--- config.mk ---
export PLATFORM = ihp-sg13g2
export DESIGN_NAME = fifo_timed_release
export DESIGN_NICKNAME = d
export VERILOG_FILES = /design/src/rtl/fifo_pkg.sv /design/src/rtl/fifo_entry_timer.sv /design/src/rtl/fifo_timed_release.sv
export SDC_FILE = /design/constraint.sdc
export NUM_CORES = 1
export LEC_CHECK = 0
export BUFFER_PORTS_ARGS = -buffer_cell sg13g2_buf_2
export CAP_MARGIN = 20
export CORE_MARGIN = 20
export CORE_UTILIZATION = 45
export CTS_BUF_LIST = sg13g2_buf_4
export CTS_CLUSTER_DIAMETER = 200
export CTS_CLUSTER_SIZE = 7
export DETAILED_ROUTE_END_ITERATION = 16
export SLEW_MARGIN = 20
export SYNTH_ARGS = -nofsm -noshare
export SYNTH_HDL_FRONTEND = slang
export SYNTH_SLANG_ARGS = --single-unit
--- constraint.sdc ---
create_clock -name clk -period 3.3 [get_ports clk]
set_input_delay 0.66 -clock clk [delete_from_list [all_inputs] [get_ports clk]]
set_output_delay 0.66 -clock clk [all_outputs]
set_load 0.01 [all_outputs]
--- src/rtl/fifo_pkg.sv ---
// Shared sizing helpers and error-flag bit positions for the timed-release FIFO.
package fifo_pkg;

    localparam int unsigned ERR_OVF = 0;
    localparam int unsigned ERR_UDF = 1;
    localparam int unsigned ERR_W   = 2;

    // Occupancy needs one extra bit so that a full FIFO is representable.
    function automatic int unsigned cnt_width(input int unsigned depth);
        return $clog2(depth) + 1;
    endfunction

    function automatic int unsigned ptr_width(input int unsigned depth);
        return (depth > 1) ? $clog2(depth) : 1;
    endfunction

endpackage

--- src/rtl/fifo_entry_timer.sv ---
// One FIFO slot's release timer: deadline register, sticky mature bit, equality compare.
module fifo_entry_timer #(
    parameter int unsigned DELAY_WIDTH = 8
) (
    input  logic                   clk,
    input  logic                   rst_n,
    input  logic [DELAY_WIDTH-1:0] i_ts,
    input  logic                   i_wr,
    input  logic [DELAY_WIDTH-1:0] i_delay,
    input  logic                   i_pop,
    output logic                   o_ready_c
);

    logic [DELAY_WIDTH-1:0] r_deadline;
    logic                   r_mature;
    logic                   r_valid;
    logic                   w_hit;

    // Exact-match compare each cycle, so a deadline past the ts wrap is never skipped.
    assign w_hit     = (i_ts == r_deadline);
    assign o_ready_c = r_mature | w_hit;

    always_ff @(posedge clk or negedge rst_n) begin
        if (!rst_n) begin
            r_deadline <= '0;
            r_mature   <= 1'b0;
            r_valid    <= 1'b0;
        end else if (i_wr) begin
            r_deadline <= i_ts + i_delay;
            r_mature   <= (i_delay == '0);
            r_valid    <= 1'b1;
        end else if (i_pop) begin
            r_mature   <= 1'b0;
            r_valid    <= 1'b0;
        end else if (r_valid && !r_mature && w_hit) begin
            r_mature   <= 1'b1;
        end
    end

endmodule

--- src/rtl/fifo_timed_release.sv ---
// In-order FIFO whose words become readable only after a per-word release delay.
module fifo_timed_release import fifo_pkg::*; #(
    parameter int unsigned DATA_WIDTH  = 8,
    parameter int unsigned FIFO_DEPTH  = 16,
    parameter int unsigned DELAY_WIDTH = 8,
    parameter int unsigned AF_THRESH   = FIFO_DEPTH - 2
) (
    input  logic                             clk,
    input  logic                             rst_n,
    input  logic                             write_en,
    input  logic [DATA_WIDTH-1:0]            data_in,
    input  logic [DELAY_WIDTH-1:0]           delay_in,
    input  logic                             read_en,
    input  logic                             clear_err,
    output logic                             rd_ready,
    output logic [DATA_WIDTH-1:0]            data_out,
    output logic                             data_out_valid,
    output logic                             full,
    output logic                             empty,
    output logic                             almost_full,
    output logic [cnt_width(FIFO_DEPTH)-1:0] count,
    output logic                             overflow,
    output logic                             underflow
);

    localparam int unsigned PTR_W = ptr_width(FIFO_DEPTH);
    localparam int unsigned CNT_W = cnt_width(FIFO_DEPTH);

    logic [DELAY_WIDTH-1:0] r_ts;
    logic [PTR_W-1:0]       r_wr_ptr;
    logic [PTR_W-1:0]       r_rd_ptr;
    logic [CNT_W-1:0]       r_count;
    logic                   r_empty;
    logic                   r_full;
    logic                   r_af;
    logic [ERR_W-1:0]       r_err;
    logic [DATA_WIDTH-1:0]  r_dout;
    logic                   r_dv;
    logic [DATA_WIDTH-1:0]  r_mem [FIFO_DEPTH];

    logic [FIFO_DEPTH-1:0]  w_ready;
    logic                   w_rd_ready;
    logic                   w_rd_acc;
    logic                   w_wr_acc;
    logic [CNT_W-1:0]       w_count_nxt;
    logic [ERR_W-1:0]       w_err_nxt;

    // Only the head slot decides readiness; matured younger words wait behind it.
    assign w_rd_ready = ~r_empty & w_ready[r_rd_ptr];
    assign w_rd_acc   = read_en & w_rd_ready;
    assign w_wr_acc   = write_en & (~r_full | w_rd_acc);

    for (genvar i = 0; i < FIFO_DEPTH; i++) begin : g_slot
        fifo_entry_timer #(
            .DELAY_WIDTH (DELAY_WIDTH)
        ) u_timer (
            .clk       (clk),
            .rst_n     (rst_n),
            .i_ts      (r_ts),
            .i_wr      (w_wr_acc && (r_wr_ptr == PTR_W'(i))),
            .i_delay   (delay_in),
            .i_pop     (w_rd_acc && (r_rd_ptr == PTR_W'(i))),
            .o_ready_c (w_ready[i])
        );
    end

    always_comb begin
        w_count_nxt = r_count;
        if (w_wr_acc && !w_rd_acc) begin
            w_count_nxt = r_count + CNT_W'(1);
        end else if (!w_wr_acc && w_rd_acc) begin
            w_count_nxt = r_count - CNT_W'(1);
        end
    end

    // Clear wins over any same-cycle error event.
    always_comb begin
        w_err_nxt = r_err;
        if (clear_err) begin
            w_err_nxt = '0;
        end else begin
            if (write_en && r_full && !w_rd_acc) w_err_nxt[ERR_OVF] = 1'b1;
            if (read_en && !w_rd_ready)          w_err_nxt[ERR_UDF] = 1'b1;
        end
    end

    always_ff @(posedge clk or negedge rst_n) begin
        if (!rst_n) begin
            r_ts     <= '0;
            r_wr_ptr <= '0;
            r_rd_ptr <= '0;
            r_count  <= '0;
            r_empty  <= 1'b1;
            r_full   <= 1'b0;
            r_af     <= 1'b0;
            r_err    <= '0;
            r_dout   <= '0;
            r_dv     <= 1'b0;
        end else begin
            r_ts    <= r_ts + DELAY_WIDTH'(1);
            r_count <= w_count_nxt;
            r_empty <= (w_count_nxt == '0);
            r_full  <= (w_count_nxt == CNT_W'(FIFO_DEPTH));
            r_af    <= (w_count_nxt >= CNT_W'(AF_THRESH));
            r_err   <= w_err_nxt;
            r_dv    <= w_rd_acc;
            if (w_wr_acc) r_wr_ptr <= r_wr_ptr + PTR_W'(1);
            if (w_rd_acc) begin
                r_rd_ptr <= r_rd_ptr + PTR_W'(1);
                r_dout   <= r_mem[r_rd_ptr];
            end
        end
    end

    always_ff @(posedge clk) begin
        if (w_wr_acc) r_mem[r_wr_ptr] <= data_in;
    end

    assign rd_ready       = w_rd_ready;
    assign data_out       = r_dout;
    assign data_out_valid = r_dv;
    assign full           = r_full;
    assign empty          = r_empty;
    assign almost_full    = r_af;
    assign count          = r_count;
    assign overflow       = r_err[ERR_OVF];
    assign underflow      = r_err[ERR_UDF];

endmodule
==> summary.txt, run 1 <==
RSZ-0062 raised after global routing - no
WP data arrival - 2.20 ns
# fillers - 3,770
port bufs - 40
startpoint types - flop
placed cell count - 1,481
# rows - 68
top-area cell type share of the netlist area - 0.517
hold buffers post-CTS - 0
H-tree depth - 3
vias in the first global route - 11,000
fin area - 30,800 um^2
max_slew headroom - 0.772
largest net degree at the start of global routing - 9
Seq cells post-synth - 323
hpwl dp - 37,200 um
leading area contributor after synthesis - dfrbpq_1
most common cell in the synthesized netlist - dfrbpq_1
total power - 13.3 mW
CP required - 2.64 ns
Final Cycle Share - 0.865
ANT nets after route - 0
synthesis-to-layout area growth - 0.705%
crit end category - primary output
Clock power frac - 0.115
Final Non-Filler Cells - 1,545
initial antenna violation count - 0
measured slew at the worst slew-check pin - 0.571 ns
Max Freq - 350 MHz
Worst Setup Slack, final - 0.444 ns
Worst-Skew Late Latency - 0.41 ns
clock-pin transition on the worst setup and hold timing paths - 0.05 ns
CP Class - flop to primary output
outcome - finished, final reports clean
final hold viol count - 0
Hold Worst Slack - 0.291 ns
internal power - 10.3 mW
gpl congestion - 0.469
Main synth FF type - dfrbpq_1
Hold Crit Class - flop to flop
crit-path max FO - 8
mean area per synthesized cell - 24.2 um^2
leakage power - 2440 nW
clock tree sinks - 323
post-CTS setup buffers - 0
sequential share of power - 0.633
routed vias - 10,000
Longest Clk Path Bufs - 3
CTS tree - done
combinational share of power - 0.252
# nets final - 1,565
DIE WIDTH - 301 um
# diodes - 0
top cells by area, synth - dfrbpq_1 (52%), mux2_1 (13%), buf_16 (6.7%)
switching power - 2.94 mW
Setup violations, final - 0
Total Routed Length - 50,900 um
die area - 90,500 um^2
first-pass GRT wire length - 78,000 um
Syn Inst Count - 1,265
grt total ovfl - 0
Placed Area - 29,900 um^2
P per Cell Area - 430 nW/um^2
# Taps - 0
Num CTS Buffers - 56
Avg WL per Cell - 33.0 um
DRT iter0 DRCs - 492
DRC - 0
Worst Clk Skew - 0.0293 ns
count of pins over their slew limit - 0
core area - 67,000 um^2
max-fanout violation count - 0
max_cap viols - 0
top cells by count, synth - dfrbpq_1 (323), mux2_1 (227), xnor2_1 (132)
Clock Tree Root - buf_4
Die Height - 301 um
Netlist cell types - 36
Post-Syn Area - 30,600 um^2
post-layout min period - 2.86 ns
share of post-route cells with drive strength above 1 - 0.0854
sequential-to-total area share from yosys stat - 0.517
reg2reg setup slack - 0.45 ns
Initial DRT Pass Iterations - 4
I/O Pins - 41
Max VDD drop - 9270 uV
post-cts sizing count - 0
pre-CTS setup slack - 0.252 ns
Util after Layout - 0.460
Initial Util - 0.457
Sw Share - 0.222
Total Routing Usage GR - 0.0738
Fin Setup TNS - 0 ns
synth warn - 1
drt via density - 6.48
registers in the layout, indices dropped and copies added (netlist names), 4 cells and up:
register	flops
count	5
r_ts	8
r_rd_ptr	4
g_slot.u_timer.r_mature	16
r_wr_ptr	4
g_slot.u_timer.r_valid	16
g_slot.u_timer.r_deadline	128
r_mem	128
data_out	8
cells by family after synthesis:
family | after synthesis | share of synthesized area
mux | 272 | 0.188
flops | 323 | 0.517
simple gates | 250 | 0.0712
xor+xnor | 163 | 0.0773
other cells | 1 | 0.000237
buf+inv | 147 | 0.112
compound gates | 109 | 0.0349
layer usage:
| metal | GRT usage | up-vias | routed length [um] |
|---|---|---|---|
| Metal1 | - | 5129 | - |
| Metal2 | 0.168 | 4740 | 25200 |
| Metal3 | 0.128 | 144 | 24500 |
| Metal4 | 0.00285 | 2 | 1250 |
| Metal5 | 0 | - | 1 |
worst paths after layout:
check / startpoint / end / cells after the start
setup / recovery: r_ts[0] / rd_ready / 11
hold / removal: r_err[1] / r_err[1] / 2
hold reg to reg: r_err[1] / r_err[1] / 2
setup reg to reg: r_ts[0] / g_slot[0].u_timer.r_deadline[6] / 13
min in group asynchronous: rst_n / g_slot[8].u_timer.r_deadline[7] / 2
max in group asynchronous: rst_n / g_slot[15].u_timer.r_deadline[3] / 5
placed cells by master, fill, tap and decap left out, types with 50 or more instances in the layout:
| master | instances |
|---|---|
| buf_1 | 160 |
| buf_2 | 55 |
| buf_4 | 65 |
| dfrbpq_1 | 323 |
| mux2_1 | 227 |
| nand2_1 | 82 |
| nand4_1 | 50 |
| o21ai_1 | 71 |
| tiehi | 128 |
| xnor2_1 | 132 |
power by group through the flow:
| stage | Combinational, mW | Clock, mW | Sequential (mW) |
|---|---|---|---|
| finish | 3.34 | 1.53 | 8.39 |
| global route | 3.65 | 1.68 | 8.52 |
| CTS | 3.36 | 1.54 | 8.40 |
| detailed placement | 3.34 | 0 | 8.47 |
| global placement | 3.29 | 0 | 8.45 |
| floorplan | 2.99 | 0 | 8.23 |
layout make-up:
| class | count | area, um^2 | share of cell area |
|---|---|---|---|
| repair buffers | 223 | 1780 | 0.0576 |
| tie cells | 128 | 929 | 0.0301 |
| inverters | 18 | 99.8 | 0.00324 |
| flip-flops and latches | 323 | 15800 | 0.513 |
| clock inverters | 2 | 16.3 | 0.000530 |
| multi-input cells | 794 | 11400 | 0.368 |
| clock buffers | 57 | 827 | 0.0268 |
worst max-delay path, stage by stage, from the launching register on:
cell and delay [ns]:
dfrbpq_1 0.35, buf_2 0.25, buf_1 0.14, xor2_1 0.11, nor4_1 0.05, a21oi_1 0.13
nand2b_1 0.11, nand3_1 0.10, a221oi_1 0.21, buf_1 0.19, nor2_1 0.06, buf_2 0.09
Note: power is estimated with default switching activity, not from simulation.
==> inputs of run 2 (changes only) <==
Settings changed: CORE_UTILIZATION 45 to 55, CTS_CLUSTER_DIAMETER 200 to default, PLACE_DENSITY from default to 0.74.
Clock period 3.3 ns to 3.6 ns, I/O delays scaled along.
==> summary.txt, run 2 (synthesized netlist as in run 1, its figures left out) <==
outcome - finished, final reports clean
clock-pin transition on the worst setup and hold timing paths - 0.04 ns
post-layout min period - 3.25 ns
CP dominant cell by count - buf_1
Clock Tree Root - buf_4
# rows - 61
Fin Setup TNS - 0 ns
# diodes - 0
Top Family by Delay on Critical Path - compound AO/OA/AOI/OAI gates
crit path launch - r_ts[5]
Max VDD drop - 6540 uV
P per Cell Area - 398 nW/um^2
slowest cell on the critical path - nand4_1
Initial DRT Pass Iterations - 4
pre-CTS setup slack - 0.342 ns
Hold Crit Class - flop to flop
H-tree depth - 3
Hold Path Depth - 2
synthesis-to-layout area growth - 0.948%
WHS Endpoint - g_slot[8].u_timer.r_deadline[7]
min-delay src - g_slot[8].u_timer.r_deadline[7]
worst path bufs/invs - 3
CP required - 3.87 ns
crit end category - flop
storage element area - 15,800 um^2
count of pins over their slew limit - 0
DRC - 0
first-pass GRT wire length - 77,500 um
ANT nets after route - 0
max-fanout violation count - 0
Worst Setup Slack, final - 0.353 ns
hpwl dp - 37,700 um
placed cell count - 1,477
final hold viol count - 0
routed wl Metal4 - 929 um
reg2reg setup slack - 0.35 ns
Worst-Skew Late Latency - 0.40 ns
I/O Pins - 41
hold buffers post-CTS - 0
post-cts sizing count - 0
Initial Util - 0.563
Metal2 WL - 26,900 um
DIE WIDTH - 276 um
DRT iter0 DRCs - 602
Top Registers - g_slot.u_timer.r_deadline: 128 flops, r_mem: 128 flops
clock tree sinks - 323
Total Routing Usage GR - 0.0857
post-CTS setup buffers - 0
crit-path cells - buf_1, xnor2_1, nand4_1, o21ai_1, nand3b_1, a22oi_1, a221oi_1, o21ai_1, buf_1, nand4_1, buf_1, mux2_1
Worst Clk Skew - 0.0239 ns
Crit path largest cell delay - 0.52 ns
share of post-route cells with drive strength above 1 - 0.0809
# Taps - 0
Max Freq - 308 MHz
routed vias - 10,100
worst-case reg-to-reg path depth - 12
reg2reg end - g_slot[13].u_timer.r_deadline[6]
WL Metal3 - 22,200 um
CTS tree - done
commonest non-fill, non-tap cell in the layout - dfrbpq_1
total power - 12.3 mW
RSZ-0062 raised after global routing - no
die area - 76,100 um^2
grt total ovfl - 0
gpl congestion - 0.473
drt via density - 6.50
largest net degree at the start of global routing - 9
port bufs - 40
vias in the first global route - 10,900
Longest Clk Path Bufs - 3
Util after Layout - 0.569
Final Non-Filler Cells - 1,558
max_cap viols - 0
uppermost layer routed - Metal5
startpoint types - flop
CP Class - flop to flop
Num CTS Buffers - 64
area of the multi-input gates - 11,400 um^2
WP data arrival - 3.52 ns
Avg WL per Cell - 32.1 um
initial antenna violation count - 0
commonest non-fill, non-tap cells in the layout - dfrbpq_1 (323), mux2_1 (227), buf_1 (166)
core area - 54,300 um^2
Setup violations, final - 0
reg2reg start - r_ts[5]
measured slew at the worst slew-check pin - 0.610 ns
Final Cycle Share - 0.902
crit-path max FO - 8
leakage power - 1650 nW
Total Routed Length - 50,000 um
# fillers - 2,715
# nets final - 1,564
Die Height - 276 um
max_slew headroom - 0.757
[run 2: worst max path at each step]
stage / end / cells past startpoint
3_5_place_dp: g_slot[13].u_timer.r_deadline[6] / 12
3_3_place_gp: g_slot[13].u_timer.r_deadline[2] / 12
5_1_grt: g_slot[13].u_timer.r_deadline[3] / 12
6_report: g_slot[13].u_timer.r_deadline[6] / 12
4_1_cts: g_slot[13].u_timer.r_deadline[6] / 12
2_1_floorplan: g_slot[0].u_timer.r_deadline[7] / 12
[run 2: layout make-up]
type                    count  area share
repair buffers            214      0.0536
clock inverters            16     0.00305
inverters                  18     0.00323
multi-input cells         794       0.368
flip-flops and latches    323       0.512
tie cells                 128      0.0301
clock buffers              65      0.0305
[run 2: tightest hold or removal path, cell delays in order (launching register included)]
cell	delay [ns]
dfrbpq_1	0.19
nand2_1	0.04
o21ai_1	0.04
[run 2: where the power goes]
part	switching (mW)	internal, mW
sequential	0.650	7.06
clock	0.822	0.678
combinational	1.28	1.81
total	2.75	9.55
[run 2: metal layers]
metal | up-vias | track usage
Metal1 | 5142 | -
Metal2 | 4836 | 0.212
Metal3 | 141 | 0.138
Metal4 | 6 | 0.000843
Metal5 | - | 0
[run 2: through the flow]
| stage | instance area, um^2 | hold slack [ns] |
|---|---|---|
| final | 30900 | 0.294 |
| after detailed placement | 29900 | 0.280 |
| after global routing | 30900 | 0.310 |
| after floorplan | 31500 | 0.266 |
| after global placement | 29900 | 0.275 |
| after CTS | 30900 | 0.294 |
==> inputs of run 3 (changes only) <==
Settings changed: PLACE_DENSITY 0.74 to 0.73, SYNTH_HIERARCHICAL from default to 1.
==> summary.txt, run 3 <==
Total Routing Usage GR - 0.113
grt total ovfl - 0
total power - 13.0 mW
Top Registers - g_slot.u_timer/r_deadline: 128 flops, r_mem: 128 flops
slowest cell on the critical path - dfrbpq_1
Fin Setup TNS - 0 ns
count of pins over their slew limit - 0
Max Freq - 301 MHz
Post-Syn Area - 37,000 um^2
post-cts sizing count - 0
synthesis-to-layout area growth - 11.4%
DRC - 0
pre-CTS setup slack - 0.417 ns
top cells by count, synth - dfrbpq_1 (323), mux2_1 (195), xor2_1 (180)
reg2reg setup slack - 0.31 ns
Setup violations, final - 0
Hold Path Depth - 2
main combinational cell family by area after synthesis - simple AND/OR/NAND/NOR gates
synth warn - 19
# fillers - 3,280
Longest Clk Path Bufs - 3
max_slew headroom - 0.759
clock tree sinks - 323
hold buffers post-CTS - 0
die area - 89,700 um^2
Worst Setup Slack, final - 0.277 ns
Total Routed Length - 78,200 um
Die Height - 300 um
clock-pin transition on the worst setup and hold timing paths - 0.05 ns
CP required - 2.88 ns
top cells by area, synth - dfrbpq_1 (43%), mux2_1 (9.6%), xor2_1 (7.1%)
top-area cell type share of the netlist area - 0.427
WHS Endpoint - g_slot[12].u_timer/r_valid
simple-gate portion of the synthesized area - 0.150
most common cell in the synthesized netlist - dfrbpq_1
Avg WL per Cell - 30.0 um
crit-path max FO - 8
startpoint types - flop
gpl congestion - 0.498
P per Cell Area - 315 nW/um^2
max_cap viols - 0
worst-case reg-to-reg path depth - 15
Hold Crit Class - flop to flop
RSZ-0062 raised after global routing - no
first-pass GRT wire length - 120,000 um
leakage power - 1750 nW
XOR/XNOR share of the synthesized area - 0.138
fraction of the mapped netlist area in compound gates - 0.109
routed vias - 17,200
reg2reg start - r_ts[2]
Worst Clk Skew - 0.0347 ns
Top Family by Delay on Critical Path - buffers and inverters
crit end category - primary output
# diodes - 0
H-tree depth - 4
vias in the first global route - 17,000
Crit path largest cell delay - 0.29 ns
Seq cells post-synth - 323
commonest non-fill, non-tap cells in the layout - dfrbpq_1 (323), buf_1 (296), mux2_1 (195)
share of post-route cells with drive strength above 1 - 0.0855
leading area contributor after synthesis - dfrbpq_1
mean area per synthesized cell - 17.8 um^2
Clock Tree Root - buf_4
WP data arrival - 2.60 ns
post-CTS setup buffers - 0
Final Non-Filler Cells - 2,607
reg2reg end - g_slot[1].u_timer/r_deadline[3]
measured slew at the worst slew-check pin - 0.604 ns
Num CTS Buffers - 75
Worst-Skew Late Latency - 0.46 ns
crit-path cells - buf_1, buf_2, buf_1, xor2_1, nor4_1, a21o_1, mux2_1, nor2_1, nor4_2, o21ai_1, inv_1, buf_2
sequential-to-total area share from yosys stat - 0.427
outcome - finished with violations
Initial DRT Pass Iterations - 5
worst path bufs/invs - 5
Final Cycle Share - 0.923
Netlist cell types - 36
# nets final - 2,589
Util after Layout - 0.628
largest net degree at the start of global routing - 17
# Taps - 0
commonest non-fill, non-tap cell in the layout - dfrbpq_1
core area - 65,600 um^2
hpwl dp - 59,500 um
min-delay src - g_slot[12].u_timer/r_valid
crit path launch - r_ts[2]
post-synthesis mux area share - 0.137
Initial Util - 0.564
port bufs - 40
drt via density - 6.61
final hold viol count - 0
CP Class - flop to primary output
DRT iter0 DRCs - 1,130
max-fanout violation count - 1
Max VDD drop - 5320 uV
Syn Inst Count - 2,082
initial antenna violation count - 0
I/O Pins - 41
placed cell count - 2,491
# rows - 67
ANT nets after route - 0
Main synth FF type - dfrbpq_1
failing checks - fanout limit
CTS tree - done
DIE WIDTH - 300 um
post-layout min period - 3.32 ns
==> run 3: cell count changes after synthesis, sizes merged, moves of 37 or more <==
| cell | delta |
|---|---|
| a22oi | +43 |
| nor2 | +122 |
| o21ai | +66 |
| inv | +75 |
| xnor2 | +40 |
| a21oi | +117 |
| xor2 | +149 |
| buf | -39 |
| or2 | +47 |
| nor4 | +44 |
| mux2 | -37 |
| nor3 | +73 |
==> run 3: cell families (layout without fill, tap and decap cells) <==
family	count (synthesis)	in the layout
simple gates	606	606
compound gates	385	385
xor+xnor	352	352
flops	323	323
mux	235	235
buf+inv	180	578
other cells	1	128
==> run 3: routing by layer <==
| metal | part of all wire | vias up | wire, um | global-route usage |
|---|---|---|---|---|
| Metal3 | 0.45 | 620 | 35400 | 0.184 |
| Metal4 | 0.043 | 6 | 3350 | 0.00115 |
| Metal2 | 0.50 | 8091 | 39400 | 0.275 |
| Metal1 | - | 8518 | - | - |
| Metal5 | 0.0010 | - | 82 | 0.000383 |
==> run 3: how the worst max path moves through the flow <==
| stage | endpoint | cells past startpoint |
|---|---|---|
| floorplan | g_slot[1].u_timer/r_deadline[2] | 15 |
| global placement | g_slot[4].u_timer/r_mature | 15 |
| detailed placement | g_slot[4].u_timer/r_mature | 14 |
| CTS | rd_ready | 12 |
| global route | rd_ready | 12 |
| finish | rd_ready | 12 |
==> run 3: area by class of cell <==
cell class / instances / area [um^2] / area share
Clock buffer: 81 / 1180 / 0.0285
Clock inverter: 35 / 214 / 0.00519
Inverter: 93 / 508 / 0.0123
Multi-Input combinational cell: 1578 / 19800 / 0.479
Sequential cell: 323 / 15800 / 0.384
Tie cell: 128 / 929 / 0.0225
Timing Repair Buffer: 369 / 2840 / 0.0687
==> run 3: worst register-to-register path: stages (launching register included) <==
cell and delay, ns:
dfrbpq_1 0.29, buf_1 0.18, buf_2 0.19, xor2_1 0.10, nor4_1 0.16, a21o_1 0.16, mux2_1 0.10, nor2_1 0.06
nor4_2 0.36, a221oi_1 0.28, nand2b_1 0.31, nor4_2 0.41, buf_1 0.27, buf_1 0.15, nor2_1 0.05, a21oi_1 0.08
==> run 3: power by group <==
group | total (mW) | switching (mW) | internal [mW]
Clock | 1.81 | 0.949 | 0.861
Sequential | 7.73 | 0.699 | 7.03
Combinational | 3.45 | 1.53 | 1.92
Total | 13.0 | 3.18 | 9.80
==> run 3: through the flow <==
step | instance area, um^2 | hold slack, ns
floorplan | 38000 | 0.269
global placement | 39900 | 0.280
detailed placement | 39900 | 0.286
CTS | 41300 | 0.301
global route | 41300 | 0.315
finish | 41300 | 0.297
